[src/rtl/sub_seq32_pkg.sv]
// sub_seq32_pkg
// Shared definitions for the multi-byte subtract sequencer:
//   - state_e        : sequencer state encoding (ST_IDLE, ST_RUN, ST_DONE)
//   - DEFAULT_NBYTES : default number of byte slices
//   - ovf_calc()     : two's complement overflow rule for a subtraction
package sub_seq32_pkg;

    typedef enum logic [1:0] {
        ST_IDLE = 2'd0,
        ST_RUN  = 2'd1,
        ST_DONE = 2'd2
    } state_e;

    localparam int DEFAULT_NBYTES = 4;

    // Signed overflow of a - b: the operands have different signs and the
    // result sign differs from the minuend sign.
    function automatic logic ovf_calc(input logic a_msb, input logic b_msb,
                                      input logic d_msb);
        return (a_msb ^ b_msb) & (d_msb ^ a_msb);
    endfunction

endpackage

[src/rtl/sub_seq32_if.sv]
// sub_seq32_if
// Request/result bundle of the multi-byte subtract sequencer.
//   start, a, b, bin              : request side (driven by master)
//   busy, done, diff, borrow,
//   zero, ovf                     : result side (driven by slave)
interface sub_seq32_if #(
    parameter int NBYTES = sub_seq32_pkg::DEFAULT_NBYTES
);
    localparam int W = 8 * NBYTES;

    logic         start;
    logic [W-1:0] a;
    logic [W-1:0] b;
    logic         bin;
    logic         busy;
    logic         done;
    logic [W-1:0] diff;
    logic         borrow;
    logic         zero;
    logic         ovf;

    modport master (
        output start, a, b, bin,
        input  busy, done, diff, borrow, zero, ovf
    );

    modport slave (
        input  start, a, b, bin,
        output busy, done, diff, borrow, zero, ovf
    );

endinterface

[src/rtl/sub8.sv]
// sub8
// 8-bit borrow-chained subtractor: {borrow, diff} = a - b - c.
//   diff   : 8-bit difference byte
//   borrow : 1 when a < b + c (unsigned)
//   a, b   : byte operands
//   c      : borrow-in
module sub8 (
    output logic [7:0] diff,
    output logic       borrow,
    input  logic [7:0] a,
    input  logic [7:0] b,
    input  logic       c
);

    logic [8:0] wide_s;

    // Nine-bit subtraction; the wrap into bit 8 is the borrow-out.
    always_comb begin
        wide_s = {1'b0, a} - {1'b0, b} - {8'd0, c};
        diff   = wide_s[7:0];
        borrow = wide_s[8];
    end

endmodule

[src/rtl/sub_seq32.sv]
// sub_seq32
// Multi-byte subtract sequencer. Latches a, b, bin on an accepted start and
// streams one byte per clock (LSB first) through a single sub8, rebuilding
// diff and producing final borrow, zero and signed-overflow flags.
//   clk : rising-edge clock
//   rst : asynchronous active-high reset
//   bus : sub_seq32_if slave modport (start/a/b/bin in; busy/done/diff/
//         borrow/zero/ovf out, all registered)
module sub_seq32
    import sub_seq32_pkg::*;
#(
    parameter int NBYTES = DEFAULT_NBYTES
) (
    input  logic        clk,
    input  logic        rst,
    sub_seq32_if.slave  bus
);

    localparam int W     = 8 * NBYTES;
    localparam int IDX_W = (NBYTES > 1) ? $clog2(NBYTES) : 1;
    localparam logic [IDX_W-1:0] LAST_IDX = IDX_W'(NBYTES - 1);

    state_e           state_q,  state_d;
    logic [IDX_W-1:0] idx_q,    idx_d;
    logic [W-1:0]     a_q,      a_d;
    logic [W-1:0]     b_q,      b_d;
    logic             chain_q,  chain_d;   // running borrow between bytes
    logic             zacc_q,   zacc_d;    // all bytes so far were zero
    logic [W-1:0]     diff_q,   diff_d;
    logic             busy_q,   busy_d;
    logic             done_q,   done_d;
    logic             borrow_q, borrow_d;
    logic             zero_q,   zero_d;
    logic             ovf_q,    ovf_d;

    logic [7:0]       a_byte_s;
    logic [7:0]       b_byte_s;
    logic [7:0]       sub_diff_s;
    logic             sub_borrow_s;

    // Byte select: AND-OR mux of the operand registers on idx.
    always_comb begin
        a_byte_s = 8'h00;
        b_byte_s = 8'h00;
        for (int i = 0; i < NBYTES; i++) begin
            a_byte_s = a_byte_s | (a_q[8*i +: 8] & {8{idx_q == IDX_W'(i)}});
            b_byte_s = b_byte_s | (b_q[8*i +: 8] & {8{idx_q == IDX_W'(i)}});
        end
    end

    sub8 u_sub8 (
        .diff   (sub_diff_s),
        .borrow (sub_borrow_s),
        .a      (a_byte_s),
        .b      (b_byte_s),
        .c      (chain_q)
    );

    // Next-state and next-output computation for the sequencer.
    always_comb begin
        state_d  = state_q;
        idx_d    = idx_q;
        a_d      = a_q;
        b_d      = b_q;
        chain_d  = chain_q;
        zacc_d   = zacc_q;
        diff_d   = diff_q;
        busy_d   = busy_q;
        done_d   = done_q;
        borrow_d = borrow_q;
        zero_d   = zero_q;
        ovf_d    = ovf_q;

        case (state_q)
            // DONE accepts a new request exactly like IDLE (back-to-back).
            ST_IDLE, ST_DONE: begin
                done_d = 1'b0;
                if (bus.start) begin
                    state_d = ST_RUN;
                    a_d     = bus.a;
                    b_d     = bus.b;
                    chain_d = bus.bin;
                    zacc_d  = 1'b1;
                    idx_d   = '0;
                    busy_d  = 1'b1;
                end else begin
                    state_d = ST_IDLE;
                    busy_d  = 1'b0;
                end
            end

            ST_RUN: begin
                // One-hot byte write enable from idx.
                for (int i = 0; i < NBYTES; i++) begin
                    if (idx_q == IDX_W'(i)) begin
                        diff_d[8*i +: 8] = sub_diff_s;
                    end else begin
                        diff_d[8*i +: 8] = diff_q[8*i +: 8];
                    end
                end
                chain_d = sub_borrow_s;
                zacc_d  = zacc_q & (sub_diff_s == 8'h00);

                if (idx_q == LAST_IDX) begin
                    // Flags are registered now so they are valid with done.
                    state_d  = ST_DONE;
                    idx_d    = '0;
                    busy_d   = 1'b0;
                    done_d   = 1'b1;
                    borrow_d = sub_borrow_s;
                    zero_d   = zacc_q & (sub_diff_s == 8'h00);
                    ovf_d    = ovf_calc(a_q[W-1], b_q[W-1], sub_diff_s[7]);
                end else begin
                    idx_d    = idx_q + IDX_W'(1);
                end
            end

            default: begin
                state_d = ST_IDLE;
                idx_d   = '0;
                busy_d  = 1'b0;
                done_d  = 1'b0;
            end
        endcase
    end

    // State and output registers with asynchronous reset.
    always_ff @(posedge clk or posedge rst) begin
        if (rst) begin
            state_q  <= ST_IDLE;
            idx_q    <= '0;
            a_q      <= '0;
            b_q      <= '0;
            chain_q  <= 1'b0;
            zacc_q   <= 1'b0;
            diff_q   <= '0;
            busy_q   <= 1'b0;
            done_q   <= 1'b0;
            borrow_q <= 1'b0;
            zero_q   <= 1'b0;
            ovf_q    <= 1'b0;
        end else begin
            state_q  <= state_d;
            idx_q    <= idx_d;
            a_q      <= a_d;
            b_q      <= b_d;
            chain_q  <= chain_d;
            zacc_q   <= zacc_d;
            diff_q   <= diff_d;
            busy_q   <= busy_d;
            done_q   <= done_d;
            borrow_q <= borrow_d;
            zero_q   <= zero_d;
            ovf_q    <= ovf_d;
        end
    end

    assign bus.busy   = busy_q;
    assign bus.done   = done_q;
    assign bus.diff   = diff_q;
    assign bus.borrow = borrow_q;
    assign bus.zero   = zero_q;
    assign bus.ovf    = ovf_q;

endmodule

[src/flat_wrapper.sv]
// flat-port wrapper written by rule: the top's interface ports become plain ports
module sub_seq32_flat import sub_seq32_pkg::*;
#(
    parameter int NBYTES = DEFAULT_NBYTES
)
  (clk, rst, bus_start, bus_a, bus_b, bus_bin, bus_busy, bus_done, bus_diff, bus_borrow, bus_zero, bus_ovf);
  sub_seq32_if #(.NBYTES(NBYTES)) bus_i ();
  input  logic clk;
  input  logic rst;
  input wire logic [$bits(bus_i.start)-1:0] bus_start;
  input wire logic [$bits(bus_i.a)-1:0] bus_a;
  input wire logic [$bits(bus_i.b)-1:0] bus_b;
  input wire logic [$bits(bus_i.bin)-1:0] bus_bin;
  output wire logic [$bits(bus_i.busy)-1:0] bus_busy;
  output wire logic [$bits(bus_i.done)-1:0] bus_done;
  output wire logic [$bits(bus_i.diff)-1:0] bus_diff;
  output wire logic [$bits(bus_i.borrow)-1:0] bus_borrow;
  output wire logic [$bits(bus_i.zero)-1:0] bus_zero;
  output wire logic [$bits(bus_i.ovf)-1:0] bus_ovf;
  assign bus_i.start = bus_start;
  assign bus_i.a = bus_a;
  assign bus_i.b = bus_b;
  assign bus_i.bin = bus_bin;
  assign bus_busy = bus_i.busy;
  assign bus_done = bus_i.done;
  assign bus_diff = bus_i.diff;
  assign bus_borrow = bus_i.borrow;
  assign bus_zero = bus_i.zero;
  assign bus_ovf = bus_i.ovf;
  sub_seq32 #(.NBYTES(NBYTES)) u_core (.clk(clk), .rst(rst), .bus(bus_i));
endmodule
[config.mk]
export PLATFORM = ihp-sg13g2
export DESIGN_NAME = sub_seq32_flat
export DESIGN_NICKNAME = d
export VERILOG_FILES = /design/src/rtl/sub_seq32_pkg.sv /design/src/rtl/sub_seq32_if.sv /design/src/rtl/sub8.sv /design/src/rtl/sub_seq32.sv /design/src/flat_wrapper.sv
export SDC_FILE = /design/constraint.sdc
export NUM_CORES = 1
export LEC_CHECK = 0
export ABC_AREA = 1
export ABC_CLOCK_PERIOD_IN_PS = 2600
export BUFFER_PORTS_ARGS = -buffer_cell sg13g2_buf_2
export CORE_MARGIN = 17
export CORE_UTILIZATION = 55
export CTS_BUF_LIST = sg13g2_buf_4 sg13g2_buf_8 sg13g2_buf_16
export CTS_CLUSTER_DIAMETER = 150
export DETAILED_ROUTE_END_ITERATION = 10
export GPL_TIMING_DRIVEN = 0
export PLACE_DENSITY = 0.82
export SYNTH_ARGS = -nofsm -noshare
export SYNTH_HDL_FRONTEND = slang
export SYNTH_HIERARCHICAL = 1
export SYNTH_SLANG_ARGS = --single-unit
[constraint.sdc]
create_clock -name clk -period 2.6 [get_ports clk]
set_input_delay 0.39 -clock clk [delete_from_list [all_inputs] [get_ports clk]]
set_output_delay 0.39 -clock clk [all_outputs]
set_load 0.1 [all_outputs]
==> results of run 1 <==
-- cell usage after synthesis (2+ instances only) --
master and number:
mux2_1 64, nand2_1 67, a21oi_1 8, inv_2 3
buf_2 8, nand2b_1 6, nor2_2 4, o21ai_1 34
a22oi_1 32, nor2b_1 8, buf_4 8, dfrbpq_1 105
nor3_1 2, a21oi_2 2, nor2_1 16, inv_1 17
nand3_1 7, xnor2_1 10, nand2_2 9
-- critical path, cell delays in order (launching register included) --
cell	delay, ns
dfrbpq_1	0.22
nor2_2	0.09
buf_2	0.17
buf_2	0.15
buf_1	0.21
a22oi_1	0.12
nand2_1	0.10
xnor2_1	0.10
nand3_1	0.07
nor2b_2	0.14
nand3_1	0.11
nand2_2	0.06
nand2_2	0.07
o21ai_1	0.13
nand2_1	0.16
inv_2	0.12
nand3b_1	0.10
a21oi_1	0.08
nand2b_1	0.08
-- what timing repair did --
| action | in CTS | in global routing |
|---|---|---|
| endpoints found under the setup margin | 0 | 6 |
| hold endpoints to repair | 0 | 0 |
| setup buffers | 0 | 2 |
| resized for setup | 0 | 2 |
-- worst max-delay path by stage --
stage / start / endpoint / slack, ns / cells past startpoint
6_report: u_core/idx_q[0]$_DFFE_PP0P_ / u_core/bus.ovf$_DFFE_PP0P_ / 0.21 / 18
5_1_grt: u_core/idx_q[1]$_DFFE_PP0P_ / u_core/bus.ovf$_DFFE_PP0P_ / 0.04 / 18
4_1_cts: u_core/idx_q[0]$_DFFE_PP0P_ / u_core/bus.ovf$_DFFE_PP0P_ / 0.06 / 19
3_5_place_dp: u_core/idx_q[0]$_DFFE_PP0P_ / u_core/bus.ovf$_DFFE_PP0P_ / 0.1 / 19
3_3_place_gp: rst / u_core/a_q[13]$_DFFE_PP0P_ / -0.37 / 2
2_1_floorplan: rst / u_core/a_q[0]$_DFFE_PP0P_ / 0.20 / 1
-- routing by layer --
metal / part of all wire (%) / GRT usage, % / vias to the layer above
Metal1: - / - / 1836
Metal2: 51 / 24.8 / 1714
Metal3: 46 / 15.2 / 87
Metal4: 3.0 / 0.160 / 0
Metal5: 0 / 0 / -
-- stage by stage --
stage | area [um2] | std cells | hold WS (ns) | setup TNS (ns)
floorplan | 8530 | 416 | 0.281 | 0
detailed placement | 9730 | 555 | 0.280 | 0
CTS | 10500 | 579 | 0.0987 | 0
global route | 10500 | 581 | 0.0853 | 0
finish | 10500 | 581 | 0.117 | 0
global placement | 9470 | 520 | 0.277 | -36.37
-- flip-flops by register name (all words and copies together), names as in the netlist --
signal             flops
u_core/state_q         2
u_core/zacc_q          1
u_core/bus.ovf         1
u_core/bus.zero        1
u_core/chain_q         1
u_core/a_q            32
u_core/bus.borrow      1
u_core/idx_q           2
u_core/b_q            32
u_core/bus.diff       32
-- cells by family after synthesis --
group | synth area share (%)
flip-flops | 60.3
AND/OR/NAND/NOR | 11.7
buffers and inverters | 3.64
AO/OA/AOI/OAI | 8.88
multiplexers | 13.6
XOR/XNOR | 1.87
-- cell type report --
cell class	instances	share of cell area, %
buffer	17	1.86
clock buffer	17	7.03
clock inverter	7	0.362
inverter	20	1.10
multi-input combinational	274	29.2
sequential	105	48.9
timing repair buffer	141	11.5
==> results.py, run 1 <==
metrics = {
    "routing": {
        "ant_nets": 0,
        "finalWirelength_um": 18000,
        "via_per_inst": 6.26,
        "drc": 0,
        "wl_per_cell_um": 30.9,
        "drt-pass1-iter-count": 4,
        "vias": 3637,
        "dr_wl_metal3_um": 8240,
        "wl_metal2_um": 9180,
        "dr_wl_metal4_um": 547,
        "drt_iter0_markers": 265,
    },
    "synthesis": {
        "synth_area_um2": 8530,
        "synth_top_area_cell": "dfrbpq_1",
        "synth.area.top_cells": "dfrbpq_1 60%, mux2_1 14%, nand2_1 5.7%",
        "syn_nets": 484,
        "synth_cell_types": 25,
        "yosysWarnings": 5,
        "yosys.area.top_type_share_pct": 60.3,
        "syn_avg_cell_area_um2": 20.5,
        "synth_ff_type": "dfrbpq_1",
        "ys_seq_area_share_pct": 60.3,
        "syn_inst": 416,
        "synth-seq-cells": 105,
    },
    "finish": {
        "fillers": 651,
        "most-common-layout-cells": "113 x buf_2, 105 x dfrbpq_1, 67 x nand2_1",
        "regArea_um2": 5140,
        "utilization_pct": 70.3,
        "mostFrequentLayoutCell": "buf_2",
        "multi_input_area_um2": 3080,
        "area_growth_pct": 23.4,
        "diodes": 0,
        "fin_nets": 644,
        "drive_above_1_share_pct": 27.2,
    },
    "clocking": {
        "hold_buffers": 0,
        "cts_root_buf": "buf_4",
        "numCtsBuffers": 17,
        "clkSinkCount": 105,
        "path_clk_slew_ns": 0.04,
        "clockBufferDepth": 2,
        "insertion_delay_ns": 0.46,
        "htreeDepth": 4,
        "cts_tree": "built",
    },
    "sta": {
        "tightest_slew_ns": 0.329,
        "period_share_pct": 91.7,
        "fin_skew_ns": 0.0111,
        "max_freq_mhz": 419,
        "hold_viol_final": 0,
        "finalSetupViolCount": 0,
        "post-route-min-period_ns": 2.39,
        "fanout_violations": 1,
        "setup_slack_ns": 0.215,
        "slew_viol_final": 0,
        "rsz0062_at_grt": "false",
        "relSlewSlack_pct": 86.9,
    },
    "die": {
        "start_util_pct": 56.9,
        "num_rows": 32,
        "chipHeight_um": 159,
        "core_um2": 15000,
        "dieArea_um2": 25100,
        "die-width_um": 159,
        "num_tap_cells": 0,
        "io_pins": 105,
    },
    "worst_hold_path": {
        "hp-class": "in2reg",
        "hold_start": "bus_b[19]",
        "min_to": "u_core/b_q[19]$_DFFE_PP0P_",
        "hold_depth": 2,
    },
    "placed_design": {
        "port_buffers": 104,
        "place.gp.congestion": 0.539,
        "place_ws_ns": 0.0999,
        "place_hpwl_um": 13700,
    },
    "global_routing": {
        "grt_pass1_wl_um": 27300,
        "globalRouteTotalUtil_pct": 9.73,
        "grt_pass1_vias": 3761,
        "grt_max_degree": 17,
        "antenna_found_initial": 0,
        "gr-total-overflow": 0,
    },
    "critical_path": {
        "cp.required_ns": 2.94,
        "reg2reg_to": "u_core/bus.ovf$_DFFE_PP0P_",
        "reg2reg_depth": 18,
        "endpoint_kind": "register",
        "rr_startpoint": "u_core/idx_q[0]$_DFFE_PP0P_",
        "cp-start-kind": "register",
        "r2r_slack_ns": 0.21,
        "setup.worst_path.class": "reg2reg",
        "cp_max_fo": 8,
        "worst_ep_arrival_time_ns": 2.73,
    },
    "outcome": {
        "violations": "max-fanout violations",
        "status": "finished, violations left",
    },
    "run": {
        "drv_cap": 0,
    },
}
Power of run 1 is not shown: default switching activity piles up to over one toggle a cycle in this logic, so the estimate is an artifact.
==> inputs of run 2 (changes only) <==
- CORE_ASPECT_RATIO: default -> 1.75
- GPL_ROUTABILITY_DRIVEN: default -> 0
- TNS_END_PERCENT: default -> 1
==> results.py, run 2 (synthesis gave the netlist of run 1 again) <==
metrics = {
    "routing": {
        "finalWirelength_um": 18000,
        "dr_wl_metal3_um": 6680,
        "drt-pass1-iter-count": 4,
        "drc": 0,
        "wl_per_cell_um": 30.8,
        "via_per_inst": 6.33,
        "wl_metal2_um": 10400,
        "drt_iter0_markers": 272,
        "dr_wl_metal4_um": 890,
        "ant_nets": 0,
        "vias": 3692,
    },
    "finish": {
        "mostFrequentLayoutCell": "buf_2",
        "fillers": 674,
        "drive_above_1_share_pct": 27.4,
        "most-common-layout-cells": "115 x buf_2, 105 x dfrbpq_1, 67 x nand2_1",
        "regArea_um2": 5140,
        "fin_nets": 646,
        "multi_input_area_um2": 3080,
        "instances_no_fill": 583,
        "diodes": 0,
        "area_growth_pct": 23.7,
        "utilization_pct": 69.4,
    },
    "critical_path": {
        "reg2reg_depth": 21,
        "cp.required_ns": 2.78,
        "max_stage_delay_ns": 0.22,
        "cp_max_fo": 8,
        "reg2reg_to": "u_core/bus.ovf$_DFFE_PP0P_",
        "worst_ep_arrival_time_ns": 2.51,
        "setup.worst_path.class": "reg2reg",
        "cp-start-kind": "register",
        "r2r_slack_ns": 0.27,
        "critPathCapture": "u_core/bus.ovf$_DFFE_PP0P_",
        "path_cells": "nor2_2, buf_2, buf_2, buf_1, a22oi_1, nand2_1, nand2_1, a21oi_2, nand2_2, a21oi_2, nand2_2, nand3_1, nand2_2, nand2_2, nand2_1, nand3_1, nand2_1, inv_2, nand3b_1, a21oi_1, nand2b_1",
        "rr_startpoint": "u_core/idx_q[0]$_DFFE_PP0P_",
        "endpoint_kind": "register",
        "crit_slowest_cell": "dfrbpq_1",
        "crit_start": "u_core/idx_q[0]$_DFFE_PP0P_",
    },
    "outcome": {
        "status": "finished, violations left",
        "violations": "max-fanout violations",
    },
    "global_routing": {
        "antenna_found_initial": 0,
        "grt_max_degree": 17,
        "grt_busiest_layer": "Metal2",
        "grtUsagemetal4_pct": 0.397,
        "globalRouteTotalUtil_pct": 9.75,
        "grt_pass1_wl_um": 26700,
        "grt_pass1_vias": 3801,
        "gr-total-overflow": 0,
        "grtUsagemetal2_pct": 27.5,
        "grt_util_metal3_pct": 12.7,
    },
    "die": {
        "num_rows": 43,
        "io_pins": 105,
        "dieArea_um2": 25500,
        "core_um2": 15200,
        "die-width_um": 128,
        "chipHeight_um": 199,
        "start_util_pct": 56.1,
        "num_tap_cells": 0,
    },
    "sta": {
        "max_freq_mhz": 430,
        "fin_skew_ns": 0.00873,
        "hold_viol_final": 0,
        "tightest_slew_ns": 0.303,
        "period_share_pct": 89.5,
        "hold_ws_ns": 0.283,
        "rsz0062_at_grt": "false",
        "finalSetupViolCount": 0,
        "slew_viol_final": 0,
        "fanout_violations": 1,
        "post-route-min-period_ns": 2.33,
        "relSlewSlack_pct": 87.9,
    },
    "worst_hold_path": {
        "hp-class": "in2reg",
    },
    "run": {
        "drv_cap": 0,
    },
    "placed_design": {
        "place_inst": 555,
        "place_hpwl_um": 14400,
        "port_buffers": 104,
    },
    "clocking": {
        "path_clk_slew_ns": 0.03,
        "clkSinkCount": 105,
        "insertion_delay_ns": 0.30,
        "clockBufferDepth": 2,
        "numCtsBuffers": 17,
        "cts_tree": "built",
        "htreeDepth": 4,
        "cts_root_buf": "buf_8",
    },
}
[run 2: changes by cell type in the layout (fill, tap and decap cells not counted)]
cell,previous run,this run
buf_8,0,1
buf_2,113,115
buf_4,9,8
[run 2: worst min-delay path by stage]
| stage | endpoint | depth (start not counted) | slack, ns | start |
|---|---|---|---|---|
| CTS | u_core/a_q[31]$_DFFE_PP0P_ | 3 | 0.27 | bus_a[31] |
| detailed placement | u_core/bus.diff[25]$_DFFE_PP0P_ | 2 | 0.28 | u_core/bus.diff[25]$_DFFE_PP0P_ |
| global placement | u_core/bus.diff[2]$_DFFE_PP0P_ | 2 | 0.28 | u_core/bus.diff[2]$_DFFE_PP0P_ |
| floorplan | u_core/zacc_q$_DFFE_PP0P_ | 2 | 0.28 | u_core/zacc_q$_DFFE_PP0P_ |
| global route | u_core/a_q[31]$_DFFE_PP0P_ | 3 | 0.26 | bus_a[31] |
| finish | u_core/b_q[21]$_DFFE_PP0P_ | 2 | 0.28 | bus_b[21] |
[run 2: layer usage]
layer / share of wire, % / vias to the layer above
Metal5: 0 / -
Metal4: 5.0 / 0
Metal3: 37 / 123
Metal2: 58 / 1730
Metal1: - / 1839
[run 2: timing repair]
action | in CTS | in global routing
setup endpoints to repair | 0 | 3
gates resized for setup | 0 | 4
setup buffers | 0 | 4
hold buffers | 0 | 0
[run 2: through the flow]
step | TNS (ns) | worst slack, ns | cell area, um2
4_1_cts | 0 | 0.134 | 10500
5_1_grt | 0 | 0.0550 | 10600
6_report | 0 | 0.273 | 10600
3_5_place_dp | 0 | 0.151 | 9730
2_1_floorplan | 0 | 0.197 | 8530
3_3_place_gp | -33.34 | -0.349 | 9470
[run 2: critical path, delay by kind of cell (launching register included)]
| family | cells | cell delay, ns |
|---|---|---|
| AOI/OAI and AO/OA | 4 | 0.40 |
| buffers and inverters | 4 | 0.59 |
| DFF | 1 | 0.22 |
| and+or+nand+nor | 13 | 1.00 |
[run 2: layout make-up]
class,instances,share of cell area [%]
Timing Repair Buffer,143,11.7
Inverter,20,1.10
Multi-Input combinational cell,274,29.1
Sequential cell,105,48.8
Clock buffer,17,7.10
Clock inverter,7,0.361
Buffer,17,1.87
Power of run 2 is left out for the same reason.
==> inputs of run 3 (changes only) <==
- MAX_ROUTING_LAYER: default -> Metal4
- PLACE_DENSITY: 0.82 -> 0.79
==> results.py, run 3 (synthesis gave the netlist of run 1 again) <==
metrics = {
    "placed_design": {
        "place_hpwl_um": 14300,
        "place_inst": 554,
        "port_buffers": 104,
    },
    "routing": {
        "vias": 3610,
        "finalWirelength_um": 17900,
        "via_per_inst": 6.19,
        "drt-pass1-iter-count": 4,
        "wl_per_cell_um": 30.8,
        "ant_nets": 0,
        "drc": 0,
        "drt_iter0_markers": 203,
    },
    "sta": {
        "hold_viol_final": 0,
        "fanout_violations": 1,
        "max_freq_mhz": 421,
        "fin_skew_ns": 0.0127,
        "post-route-min-period_ns": 2.38,
        "tightest_slew_ns": 0.318,
        "relSlewSlack_pct": 87.3,
        "finalSetupViolCount": 0,
        "slew_viol_final": 0,
        "period_share_pct": 91.4,
    },
    "critical_path": {
        "setup.worst_path.class": "reg2reg",
        "r2r_slack_ns": 0.22,
        "worst_ep_arrival_time_ns": 2.56,
        "reg2reg_depth": 20,
        "rr_startpoint": "u_core/idx_q[1]$_DFFE_PP0P_",
        "cp_max_fo": 8,
        "cp-start-kind": "register",
        "endpoint_kind": "register",
        "reg2reg_to": "u_core/bus.ovf$_DFFE_PP0P_",
        "cp.required_ns": 2.78,
    },
    "die": {
        "chipHeight_um": 199,
        "num_tap_cells": 0,
        "io_pins": 105,
        "num_rows": 43,
        "start_util_pct": 56.1,
        "core_um2": 15200,
        "die-width_um": 128,
        "dieArea_um2": 25500,
    },
    "global_routing": {
        "grt_pass1_vias": 3838,
        "gr-total-overflow": 0,
        "globalRouteTotalUtil_pct": 13.6,
        "antenna_found_initial": 0,
        "grt_max_degree": 17,
        "grt_pass1_wl_um": 27000,
    },
    "outcome": {
        "status": "finished, violations left",
        "violations": "max-fanout violations",
    },
    "clocking": {
        "clkSinkCount": 105,
        "path_clk_slew_ns": 0.03,
        "cts_root_buf": "buf_8",
        "htreeDepth": 4,
        "cts_tree": "built",
        "clockBufferDepth": 2,
        "hold_buffers": 0,
        "numCtsBuffers": 17,
        "insertion_delay_ns": 0.30,
    },
    "finish": {
        "mostFrequentLayoutCell": "buf_2",
        "most-common-layout-cells": "116 x buf_2, 105 x dfrbpq_1, 67 x nand2_1",
        "drive_above_1_share_pct": 27.4,
        "instances_no_fill": 583,
        "fin_nets": 646,
        "diodes": 0,
        "utilization_pct": 69.4,
        "area_growth_pct": 23.7,
    },
    "worst_hold_path": {
        "min_to": "u_core/a_q[31]$_DFFE_PP0P_",
        "hold_start": "bus_a[31]",
        "hold_depth": 3,
        "hp-class": "in2reg",
    },
    "run": {
        "drv_cap": 0,
    },
}
[run 3: cell types whose count changed in the layout (fill, tap and decap cells not counted)]
cell	previous run	this run
buf_1	37	36
buf_2	115	116
inv_1	23	24
inv_2	4	3
[run 3: metrics by stage]
step                TNS [ns]  area (um2)  hold WS [ns]  setup slack (ns)
finish                     0       10600         0.269             0.224
detailed placement         0        9720         0.281            0.0702
global route         -0.0218       10600         0.257           -0.0218
global placement      -37.68        9470         0.276            -0.395
CTS                        0       10500         0.256            0.0398
floorplan                  0        8530         0.281             0.197
[run 3: layer usage]
layer   GRT usage (%)  up-vias  wire length, um
Metal1              -     1845                -
Metal4          0.180        0             1310
Metal5              -        -                0
Metal3           12.9      107             6450
Metal2           27.9     1658            10200
[run 3: cell type report]
type                       instances  area [um2]
timing repair buffer             143        1230
sequential                       105        5140
fill                             708        4660
multi-input combinational        274        3080
inverter                          20         114
buffer                            17         196
clock inverter                     7        38.1
clock buffer                      17         749
[run 3: worst max path at each step]
stage | from | end | cells past startpoint
global placement | rst | u_core/b_q[27]$_DFFE_PP0P_ | 2
finish | u_core/idx_q[1]$_DFFE_PP0P_ | u_core/bus.ovf$_DFFE_PP0P_ | 20
floorplan | rst | u_core/a_q[0]$_DFFE_PP0P_ | 1
detailed placement | u_core/idx_q[0]$_DFFE_PP0P_ | u_core/bus.ovf$_DFFE_PP0P_ | 21
CTS | u_core/idx_q[1]$_DFFE_PP0P_ | u_core/bus.ovf$_DFFE_PP0P_ | 21
global route | u_core/idx_q[1]$_DFFE_PP0P_ | u_core/bus.ovf$_DFFE_PP0P_ | 21
[run 3: timing repair]
item	in CTS	in global routing
setup buffers	0	5
gates resized for setup	0	4
setup endpoints to repair	0	3
[run 3: worst max-delay path, cell delays in order, from the launching register on]
cell and delay [ns]:
dfrbpq_1 0.24, nor2_2 0.08, buf_2 0.15, buf_2 0.12, buf_2 0.13, a22oi_1 0.11
nand2_1 0.14, nor2_1 0.13, a21oi_2 0.06, nand2_2 0.05, a21oi_2 0.08, nand2_2 0.05
nand3_1 0.09, nand2_2 0.06, nand2_2 0.06, o21ai_1 0.12, nand2_1 0.15, inv_1 0.16
nand3b_1 0.11, a21oi_1 0.08, nand2b_1 0.08
Power of run 3 is left out for the same reason.
